`src/rtl/print_arbiter.sv`:
```
// print_arbiter
//   Round-robin arbiter that shares one serial print engine between N DCP
//   command handlers. The winning requester's payload and type are latched
//   at grant and held stable on dout_tx/type_tx while req_tx is high. The
//   requester then gets a one-cycle ack when the engine answers, or a
//   one-cycle err if the engine stays silent for TIMEOUT cycles. Between
//   grants req_tx is held low, so the engine always sees a fresh rising edge.
//
// Ports
//   clk      in   1          system clock
//   rst      in   1          synchronous reset, active-high
//   req      in   N          per-requester level request
//   din      in   32*N       payloads, requester i on din[32*i+31:32*i]
//   typ      in   N          per-requester type, 0=byte 1=word
//   ack      out  N          one-cycle completion pulse to the granted requester
//   err      out  N          one-cycle timeout pulse to the granted requester
//   busy     out  1          high while waiting on the engine or in the gap
//   gnt_id   out  $clog2(N)  index of the current/last granted requester
//   req_tx   out  1          request to the print engine
//   dout_tx  out  32         payload to the print engine
//   type_tx  out  1          type to the print engine
//   ack_tx   in   1          completion from the print engine
module print_arbiter #(
    parameter int N       = 4,
    parameter int TIMEOUT = 1048576,
    parameter int GAP     = 2
) (
    input  logic                  clk,
    input  logic                  rst,
    input  logic [N-1:0]          req,
    input  logic [32*N-1:0]       din,
    input  logic [N-1:0]          typ,
    output logic [N-1:0]          ack,
    output logic [N-1:0]          err,
    output logic                  busy,
    output logic [$clog2(N)-1:0]  gnt_id,
    output logic                  req_tx,
    output logic [31:0]           dout_tx,
    output logic                  type_tx,
    input  logic                  ack_tx
);

    localparam int IW = $clog2(N);
    localparam int TW = $clog2(TIMEOUT);
    localparam int GW = (GAP > 1) ? $clog2(GAP) : 1;

    localparam logic [IW-1:0] LAST_ID  = IW'(N - 1);
    localparam logic [TW-1:0] TMR_LAST = TW'(TIMEOUT - 1);
    localparam logic [GW-1:0] GAP_LOAD = GW'(GAP - 1);

    typedef enum logic [1:0] {
        ST_IDLE = 2'd0,
        ST_WAIT = 2'd1,
        ST_HOLD = 2'd2
    } state_t;

    // Next index after id, wrapping at N-1 (N need not be a power of two).
    function automatic logic [IW-1:0] wrap_inc(input logic [IW-1:0] id);
        if (id == LAST_ID) begin
            wrap_inc = {IW{1'b0}};
        end else begin
            wrap_inc = id + IW'(1);
        end
    endfunction

    state_t          state_r, state_s;
    logic [IW-1:0]   ptr_r, ptr_s;
    logic [TW-1:0]   tmr_r, tmr_s;
    logic [GW-1:0]   gap_r, gap_s;
    logic [N-1:0]    ack_r, ack_s;
    logic [N-1:0]    err_r, err_s;
    logic            busy_r, busy_s;
    logic [IW-1:0]   gnt_r, gnt_s;
    logic            req_tx_r, req_tx_s;
    logic [31:0]     dout_r, dout_s;
    logic            type_r, type_s;

    logic            found_s;
    logic [IW-1:0]   pick_s;
    logic [31:0]     pick_din_s;
    logic            pick_typ_s;
    int              idx_s;

    // Round-robin search: first requester at or above ptr, wrapping modulo N.
    always_comb begin
        found_s = 1'b0;
        pick_s  = {IW{1'b0}};
        idx_s   = 0;
        for (int k = 0; k < N; k++) begin
            idx_s = int'(ptr_r) + k;
            if (idx_s >= N) begin
                idx_s = idx_s - N;
            end else begin
                idx_s = idx_s;
            end
            if (!found_s && req[idx_s]) begin
                found_s = 1'b1;
                pick_s  = IW'(idx_s);
            end else begin
                pick_s  = pick_s;
            end
        end
        pick_din_s = din[{pick_s, 5'd0} +: 32];
        pick_typ_s = typ[pick_s];
    end

    // Next-state and next-output logic; every output is computed here and registered below.
    always_comb begin
        state_s  = state_r;
        ptr_s    = ptr_r;
        tmr_s    = tmr_r;
        gap_s    = gap_r;
        ack_s    = {N{1'b0}};
        err_s    = {N{1'b0}};
        gnt_s    = gnt_r;
        req_tx_s = req_tx_r;
        dout_s   = dout_r;
        type_s   = type_r;
        case (state_r)
            ST_IDLE: begin
                if (found_s) begin
                    gnt_s    = pick_s;
                    dout_s   = pick_din_s;
                    type_s   = pick_typ_s;
                    req_tx_s = 1'b1;
                    tmr_s    = {TW{1'b0}};
                    state_s  = ST_WAIT;
                end else begin
                    req_tx_s = 1'b0;
                end
            end
            ST_WAIT: begin
                tmr_s = tmr_r + TW'(1);
                // An engine answer on the last allowed cycle still counts as success.
                if (ack_tx) begin
                    req_tx_s     = 1'b0;
                    ack_s[gnt_r] = 1'b1;
                    ptr_s        = wrap_inc(gnt_r);
                    gap_s        = GAP_LOAD;
                    state_s      = ST_HOLD;
                end else if (tmr_r == TMR_LAST) begin
                    req_tx_s     = 1'b0;
                    err_s[gnt_r] = 1'b1;
                    ptr_s        = wrap_inc(gnt_r);
                    gap_s        = GAP_LOAD;
                    state_s      = ST_HOLD;
                end else begin
                    req_tx_s     = 1'b1;
                end
            end
            ST_HOLD: begin
                // Keeps req_tx low long enough for the engine to see a new rising edge.
                req_tx_s = 1'b0;
                if (gap_r == {GW{1'b0}}) begin
                    state_s = ST_IDLE;
                end else begin
                    gap_s = gap_r - GW'(1);
                end
            end
            default: begin
                req_tx_s = 1'b0;
                state_s  = ST_IDLE;
            end
        endcase
        busy_s = (state_s != ST_IDLE);
    end

    // State and output registers with synchronous reset.
    always_ff @(posedge clk) begin
        if (rst) begin
            state_r  <= ST_IDLE;
            ptr_r    <= {IW{1'b0}};
            tmr_r    <= {TW{1'b0}};
            gap_r    <= {GW{1'b0}};
            ack_r    <= {N{1'b0}};
            err_r    <= {N{1'b0}};
            busy_r   <= 1'b0;
            gnt_r    <= {IW{1'b0}};
            req_tx_r <= 1'b0;
            dout_r   <= 32'h0000_0000;
            type_r   <= 1'b0;
        end else begin
            state_r  <= state_s;
            ptr_r    <= ptr_s;
            tmr_r    <= tmr_s;
            gap_r    <= gap_s;
            ack_r    <= ack_s;
            err_r    <= err_s;
            busy_r   <= busy_s;
            gnt_r    <= gnt_s;
            req_tx_r <= req_tx_s;
            dout_r   <= dout_s;
            type_r   <= type_s;
        end
    end

    assign ack     = ack_r;
    assign err     = err_r;
    assign busy    = busy_r;
    assign gnt_id  = gnt_r;
    assign req_tx  = req_tx_r;
    assign dout_tx = dout_r;
    assign type_tx = type_r;

endmodule

```
`config.mk`:
```
export PLATFORM = asap7
export DESIGN_NAME = print_arbiter
export DESIGN_NICKNAME = d
export VERILOG_FILES = /design/src/rtl/print_arbiter.sv
export SDC_FILE = /design/constraint.sdc
export NUM_CORES = 1
export LEC_CHECK = 0
export BUFFER_PORTS_ARGS = -buffer_cell BUFx4_ASAP7_75t_R
export CORE_MARGIN = 2
export CORE_UTILIZATION = 51
export CORNER = TC
export CTS_CLUSTER_SIZE = 10
export DETAILED_ROUTE_END_ITERATION = 10
export PLACE_DENSITY_LB_ADDON = 0.15
export RECOVER_POWER = 50
export SYNTH_ARGS = -nofsm -noshare
export SYNTH_HDL_FRONTEND = slang
export SYNTH_SLANG_ARGS = --single-unit
```
`constraint.sdc`:
```
# times in ps, capacitances in fF
create_clock -name clk -period 355 [get_ports clk]
set_input_delay 17.75 -clock clk [delete_from_list [all_inputs] [get_ports clk]]
set_output_delay 17.75 -clock clk [all_outputs]
set_load 5 [all_outputs]
```
==> flow_summary.toml, run 1 <==
[finish]
areaGrowthSynthToFinish_pct = 34.2
layout_commonest_cell = "BUFx4"
antenna_cells = 0
layoutNonFillerInstCount = 782
final_cell_mix = "BUFx4 (192), AND2x2 (86), DFFHQNx1 (70)"
drive_gt1_share_pct = 53.0
nets = 836

[logic_synthesis]
synth.net_count = 664
avgSynthCellArea_um2 = 0.118
synth_top_area_share_pct = 33.0
synthFlopType = "DFFHQNx1"
yosysWarnings = 1
yosys-top-cells-area = "DFFHQNx1 (33%), AND2x2 (12%), AO21x1 (8.6%)"
yosysUniqueCellTypes = 33
yosys_register_bits = 70
yosysTopAreaCell = "DFFHQNx1"
netlist_area_um2 = 61.9
async_flop_share_pct = 0
ys_seq_area_share_pct = 33.0
synth_cells = 525

[detailed_routing]
wl_m3_um = 715
ant_nets = 0
drt_iter0_drc = 113
m2_length_um = 528
drc = 0
routed-wl-m4_um = 283
dr.pass1.iters = 3
wire_per_inst_um = 2.20
routed_wl_mm = 1.72
vias_per_cell = 6.80
vias = 5316

[timing]
rsz0062_at_grt = "no"
finalMaxSlewViolations = 0
tightestPinTransition_ps = 108
period_needed_ps = 327
max_slew_margin_pct = 66.2
skew_ps = 3.83
setup-violations-final = 0
hold_violations = 0
worst_hold_slack_ps = 7.26
fin_tns_setup_ps = 0
fin_crit_sh_pct = 92.2
clock.fmax_mhz = 3060

[clocking]
h-tree-depth = 3
cts_root_buffer = "BUFx4"
clk_pin_slew_worst_paths_ps = 24
cts_buffers = 9
cts_sinks = 70
clkLatencyLatePin_ps = 63
clockBufferDepth = 2
cts_tree = "built"
cts_setup_buffers = 0

[setup_path]
crit_chain = "AND2x2 > AO21x1 > AO211x2 > BUFx6f > AND2x2 > OR3x1 > OA211x2"
crit_path_end_kind = "register"
rr_worst_depth = 7
cp_top_family = "compound AO/OA/AOI/OAI gates"
worst-path-buf-inv = 1
arrival_ps = 386
regToRegSetupSlack_ps = 28
required_ps = 413
timing.critical_path.mode_cell = "AND2x2"
r2r-end = "dout_tx[7]"
max_stage_delay_ps = 75
worst-path-max-fanout = 19
r2r-start = "ptr_r[1]"
cp_slowest_cell = "DFFHQNx1"
path_class = "register to register"
startpoint_type = "register"

[flow_run]
drv_cap = 0

[floorplan]
core-area_um2 = 118
fp.dieW_um = 15.0
rows = 40
initial_core_util_pct = 52.3
die-area_um2 = 226
io_pins = 184
die_h_um = 15.0

[grt]
grt_overflow = 0
grt_pass1_vias = 5165
grt.total_usage_pct = 9.10
grt_pass1_wl_mm = 2.63
grt_max_degree = 58

[power_and_ir_drop]
power_per_cell_area_mw_per_mm2 = 9020
ir_drop_mv = 5.26
leakagePower_nw = 79.2

[placement]
place_congestion = 0.560
placement.io_buffers = 183
post-dp-hpwl_mm = 1.42
dp_cells = 765

[min_path]
holdPathStages = 3
min_from = "din[123]"
min-delay-path-class = "primary input to register"
holdPathEnd = "dout_tx[27]"

[run_status]
status = "complete, no violations"
## registers in the layout, summed over array words and instances, names as in the netlist
name,flops
ack,4
err,4
type_tx,1
gap_r,1
ptr_r,2
req_tx,1
state_r,2
tmr_r,20
dout_tx,32
gnt_id,2
busy,1
## worst max path at each step
stage | start | endpoint | slack (ps) | depth (start not counted)
4_1_cts | ptr_r[1] | dout_tx[7] | 30 | 7
3_5_place_dp | ptr_r[1] | dout_tx[7] | 37 | 7
5_1_grt | ptr_r[1] | dout_tx[7] | 20 | 7
2_1_floorplan | tmr_r[9] | tmr_r[19] | 51 | 6
6_report | ptr_r[1] | dout_tx[7] | 28 | 7
3_3_place_gp | ptr_r[1] | dout_tx[2] | 43 | 7
## area by class of cell
| class | count | area [um2] |
|---|---|---|
| clock inverter | 4 | 0.350 |
| tap | 80 | 2.33 |
| sequential | 70 | 20.4 |
| clock buffer | 12 | 1.31 |
| fill | 671 | 35.3 |
| inverter | 59 | 2.58 |
| multi-input combinational | 361 | 36.2 |
| timing repair buffer | 196 | 20.0 |
## routing by layer
metal	vias up	global-route usage, %	share of wire [%]
M3	380	15.8	42
M5	4	6.19	11
M7	-	0	0
M1	2172	-	-
M6	4	0	0
M4	125	7.43	16
M2	2631	16.1	31
## what timing repair did
item	CTS	global route
gates resized for setup	0	0
endpoints found under the hold margin	0	2
hold buffers	0	1
## synth_stat cells, drive strengths merged (9+ instances only)
cell type,count
AND2,89
DFFHQN,70
AO21,62
INV,59
BUF,35
OR3,32
OA21,24
NOR2,21
OA211,20
AND3,19
AO222,14
NAND2,13
AO32,10
OAI21,10
AO22,9
AOI21,9
## per-stage QoR
step                      utilization (%)  instance area (um2)  setup slack, ps  power [mW]
after global routing                 70.2                 83.1             19.7       0.775
final                                70.2                 83.1             27.7       0.750
after CTS                            70.2                 83.1             29.5       0.753
after detailed placement             68.8                 81.4             36.6       0.603
after floorplan                         -                 61.9             51.0       0.510
after global placement               68.8                 81.4             42.8       0.600
## worst reg2reg max path, stage by stage (launching register included)
cell	delay [ps]
DFFHQNx1	75
AND2x2	34
AO21x1	30
AO211x2	50
BUFx6f	43
AND2x2	25
OR3x1	27
OA211x2	37
## cells by family (layout without fill, tap and decap cells)
logic type	after synthesis	count (layout)	synth area share [%]
DFF	70	70	33.0
AOI/OAI and AO/OA	160	160	28.5
buffers and inverters	94	271	8.62
xor gates and xnor gates	4	4	1.04
and+or+nand+nor	197	197	28.9
## report_power, final
group,switching [mW],internal [mW]
Combinational,0.145,0.161
Sequential,0.0149,0.271
Clock,0.0874,0.0709
Total,0.247,0.502
(Power assumes the default switching activity.)
==> inputs of run 2 (changes only) <==
--- a/config.mk
+++ b/config.mk
@@ -11,8 +11,9 @@
 export CORNER = TC
 export CTS_CLUSTER_SIZE = 10
 export DETAILED_ROUTE_END_ITERATION = 10
-export PLACE_DENSITY_LB_ADDON = 0.15
+export PLACE_DENSITY = 0.79
 export RECOVER_POWER = 50
 export SYNTH_ARGS = -nofsm -noshare
 export SYNTH_HDL_FRONTEND = slang
 export SYNTH_SLANG_ARGS = --single-unit
+export TNS_END_PERCENT = 1
==> run 2 against run 1 <==
  * Clock skew rose by 0.40 ps
  * Wire length rose by 0.35%
  * Sequential power barely moved
  * Register-to-register slack improved by 5 ps
  * Flip-flop and latch count did not move
  * First-iteration DRC count fell by 3.5%
  * Critical path depth did not move
  * Combinational power barely moved
  * Via count rose by 1.3%
  * Non-clock buffer count fell by 2
==> flow_summary.toml, run 2 (synthesized netlist as in run 1, its figures left out) <==
[timing]
rsz0062_at_grt = "no"
worst_hold_slack_ps = 1.21
clock.fmax_mhz = 3100
fin_tns_setup_ps = 0
hold_violations = 0
max_slew_margin_pct = 59.9
skew_ps = 4.23
setup-violations-final = 0
fin_crit_sh_pct = 90.9
finalMaxSlewViolations = 0
tightestPinTransition_ps = 128
period_needed_ps = 323

[floorplan]
rows = 40
core-area_um2 = 118
io_pins = 184
fp.dieW_um = 15.0
initial_core_util_pct = 52.3
die_h_um = 15.0
die-area_um2 = 226

[setup_path]
arrival_ps = 375
rr_worst_depth = 7
required_ps = 407
startpoint_type = "register"
path_class = "register to register"
worst-path-max-fanout = 58
crit_path_end_kind = "register"
r2r-end = "dout_tx[29]"
r2r-start = "ptr_r[1]"
regToRegSetupSlack_ps = 32

[min_path]
min-delay-path-class = "primary input to register"
holdPathEnd = "tmr_r[7]"
min_from = "rst"
holdPathStages = 3

[detailed_routing]
wire_per_inst_um = 2.22
drc = 0
dr.pass1.iters = 4
vias_per_cell = 6.91
routed_wl_mm = 1.73
vias = 5385
ant_nets = 0
drt_iter0_drc = 109

[grt]
grt_pass1_vias = 5158
grt.total_usage_pct = 9.07
grt_overflow = 0
grt_pass1_wl_mm = 2.64
grt_max_degree = 59

[finish]
antenna_cells = 0
drive_gt1_share_pct = 52.9
final_cell_mix = "BUFx4 (192), AND2x2 (86), DFFHQNx1 (70)"
layout_commonest_cell = "BUFx4"
layoutNonFillerInstCount = 779
areaGrowthSynthToFinish_pct = 34.5
utilization_pct = 70.3
nets = 834
largest_reg_flops = 32

[clocking]
cts_root_buffer = "BUFx4"
cts_sinks = 70
h-tree-depth = 3
cts_tree = "built"
clkLatencyLatePin_ps = 63
clockBufferDepth = 2
cts_buffers = 9
clk_pin_slew_worst_paths_ps = 24
cts_resized = 0

[placement]
post-dp-hpwl_mm = 1.40
place_congestion = 0.564
placement.io_buffers = 183
dp_cells = 763

[run_status]
status = "complete, no violations"

[flow_run]
drv_cap = 0

[power_and_ir_drop]
power_per_cell_area_mw_per_mm2 = 9320
ir_drop_mv = 6.49
leakagePower_nw = 79.5
## run 2: cell count changes in the layout (fill, tap and decap cells not counted)
cell,previous run,this run
AO21x1,62,61
AO21x2,0,1
BUFx24,0,1
BUFx3,9,6
BUFx4f,1,3
INVx3,2,1
INVx5,2,0
## run 2: final cells by class
class                      count  area, um2
clock buffer                  14       1.91
inverter                      59       2.58
clock inverter                 1     0.0729
fill                         672       35.1
sequential                    70       20.4
tap                           80       2.33
multi-input combinational    361       36.2
timing repair buffer         194       19.8
## run 2: repair_timing
item | 4_1_cts | 5_1_grt
endpoints found under the hold margin | 0 | 1
setup buffers | 0 | 0
hold buffers | 0 | 1
## run 2: metal layers
metal | share of wire, % | vias up | wire length (um) | GRT usage (%)
M1 | - | 2167 | - | -
M2 | 33 | 2718 | 563 | 16.7
M3 | 40 | 377 | 698 | 15.2
M4 | 16 | 121 | 277 | 7.29
M5 | 11 | 2 | 186 | 6.33
M6 | 0 | 0 | 0 | 0
M7 | 0 | - | 0 | 0
## run 2: worst max-delay path by stage
stage                        start     endpoint  depth (start not counted)
after floorplan           tmr_r[9]    tmr_r[19]                          6
after global placement    tmr_r[9]    tmr_r[19]                          6
after CTS                 tmr_r[9]    tmr_r[19]                          6
after global routing      tmr_r[9]    tmr_r[19]                          6
final                     ptr_r[1]  dout_tx[29]                          7
after detailed placement  tmr_r[9]    tmr_r[19]                          6
## run 2: where the power goes
group          internal (mW)  switching [mW]
combinational          0.160           0.145
clock                  0.102          0.0828
sequential             0.271          0.0150
## run 2: through the flow
| step | total power, mW | instance area (um2) | worst slack (ps) |
|---|---|---|---|
| 2_1_floorplan | 0.510 | 61.9 | 51.0 |
| 3_3_place_gp | 0.600 | 81.2 | 43.4 |
| 3_5_place_dp | 0.602 | 81.2 | 37.5 |
| 4_1_cts | 0.779 | 83.2 | 37.3 |
| 5_1_grt | 0.798 | 83.3 | 27.4 |
| 6_report | 0.776 | 83.3 | 32.3 |
## run 2: worst max-delay path: stages (launching register included)
cell and delay (ps):
DFFHQNx1 74, AND2x2 33, AO21x2 30, AOI211x1 19, BUFx6f 32, AND4x1 45, AO21x1 17, AO222x2 26
==> inputs of run 3 (changes only) <==
==> constraint.sdc (replaced) <==
# times in ps, capacitances in fF
create_clock -name clk -period 360 [get_ports clk]
set_input_delay 18 -clock clk [delete_from_list [all_inputs] [get_ports clk]]
set_output_delay 18 -clock clk [all_outputs]
set_load 5 [all_outputs]
==> run 3 against run 2 <==
  * Non-clock buffer count fell by 2
  * Largest power group unchanged
  * Critical path depth unchanged
  * Sequential power shrank 1%
  * Clock-buffer cell count did not move
  * Flip-flop and latch count unchanged
  * Fmax shrank 4.2%
  * Clock skew is 0.61 ps lower
  * Wire length barely moved
==> flow_summary.toml, run 3 (synthesized netlist as in run 1, its figures left out) <==
[setup_path]
startpoint_type = "register"
worst-path-buf-inv = 1
required_ps = 417
cp_slowest_cell = "DFFHQNx1"
cp_top_family = "compound AO/OA/AOI/OAI gates"
crit_chain = "AND2x2 > AO21x2 > AO211x2 > BUFx6f > AND2x2 > AO21x1 > AO222x2"
max_stage_delay_ps = 74
timing.critical_path.mode_cell = "AND2x2"
path_class = "register to register"
crit_path_end_kind = "register"
worst-path-max-fanout = 61
arrival_ps = 394

[grt]
grt.total_usage_pct = 9.13
grt_pass1_vias = 5229
grt_pass1_wl_mm = 2.67
grt_overflow = 0
grt_max_degree = 62

[power_and_ir_drop]
seq_power_share_pct = 38.1
pwr-share-comb_pct = 40.6
clkPwrFrac_pct = 21.3
leakagePower_nw = 78.7
ir_drop_mv = 5.81
finalPower_mw = 0.740
power_per_cell_area_mw_per_mm2 = 8940
p_int_mw = 0.501
sw_frac_of_total_pct = 32.3
power.switching_mw = 0.239

[detailed_routing]
vias = 5388
ant_nets = 0
routed_wl_mm = 1.73
vias_per_cell = 6.93
wire_per_inst_um = 2.22
drt_iter0_drc = 122
dr.pass1.iters = 4
drc = 0

[clocking]
clkLatencyLatePin_ps = 62
holdBufCountCts = 0
cts_tree = "built"
cts_setup_buffers = 0
clk_pin_slew_worst_paths_ps = 23
cts_root_buffer = "BUFx4"
cts_sinks = 70
h-tree-depth = 3
cts_buffers = 9
cts_resized = 0
clockBufferDepth = 2

[floorplan]
initial_core_util_pct = 52.3
die_h_um = 15.0
io_pins = 184
core-area_um2 = 118
die-area_um2 = 226
rows = 40
fp.dieW_um = 15.0

[flow_run]
drv_cap = 0

[timing]
setup-violations-final = 0
fin_crit_sh_pct = 93.5
hold_violations = 0
skew_ps = 3.62
period_needed_ps = 337
max_slew_margin_pct = 65.8
tightestPinTransition_ps = 109
fin_tns_setup_ps = 0
rsz0062_at_grt = "no"
finalMaxSlewViolations = 0
clock.fmax_mhz = 2970

[finish]
areaGrowthSynthToFinish_pct = 33.7
layout_commonest_cell = "BUFx4"
nets = 832
drive_gt1_share_pct = 52.9
final_cell_mix = "BUFx4 (192), AND2x2 (86), DFFHQNx1 (70)"
antenna_cells = 0
largest_reg_flops = 32

[placement]
placement.io_buffers = 183
post-dp-hpwl_mm = 1.41
place_congestion = 0.577

[min_path]
min-delay-path-class = "primary input to register"

[run_status]
status = "complete, no violations"
run 3: path summary, 6_finish.rpt:
check	startpoint	endpoint	slack, ps	cells past startpoint
max	ptr_r[1]	dout_tx[18]	23	7
min	ack_tx	ack[0]	5	3
max reg2reg	ptr_r[1]	dout_tx[18]	23	7
min reg2reg	tmr_r[15]	tmr_r[15]	67	1
run 3: stage by stage:
| stage | setup WS [ps] | cell area, um2 | hold slack, ps | util (%) | std cells |
|---|---|---|---|---|---|
| after global placement | 49.4 | 81.1 | 64.6 | 68.5 | 762 |
| after global routing | 20.4 | 82.8 | 2.05 | 69.9 | 778 |
| after floorplan | 56.0 | 61.9 | 38.8 | - | 525 |
| after CTS | 38.0 | 82.8 | 3.26 | 69.9 | 778 |
| final | 23.3 | 82.8 | 5.20 | 69.9 | 778 |
| after detailed placement | 43.4 | 81.1 | 66.7 | 68.5 | 762 |
run 3: metal layers:
layer	routed length, um	GRT usage (%)	up-vias
M6	0	0	0
M5	178	6.12	0
M2	522	16.2	2729
M1	-	-	2164
M3	733	16.0	378
M4	293	7.33	117
M7	0	0	-
run 3: worst reg2reg max path, stage by stage, from the launching register on:
cell      delay, ps
DFFHQNx1         74
AND2x2           34
AO21x2           31
AO211x2          33
BUFx6f           34
AND2x2           62
AO21x1           22
AO222x2          43
run 3: cell type report:
type | instances | area, um2
clock buffers | 14 | 1.55
clock inverters | 2 | 0.146
fillers | 665 | 35.6
inverters | 59 | 2.58
multi-input cells | 361 | 36.2
flip-flops and latches | 70 | 20.4
well taps | 80 | 2.33
repair buffers | 192 | 19.6
run 3: power by group through the flow:
stage	registers, mW	logic (mW)	clock network [mW]
after CTS	0.282	0.302	0.159
after detailed placement	0.292	0.301	0
after floorplan	0.288	0.215	0
after global routing	0.283	0.313	0.166
after global placement	0.291	0.299	0
final	0.282	0.300	0.158
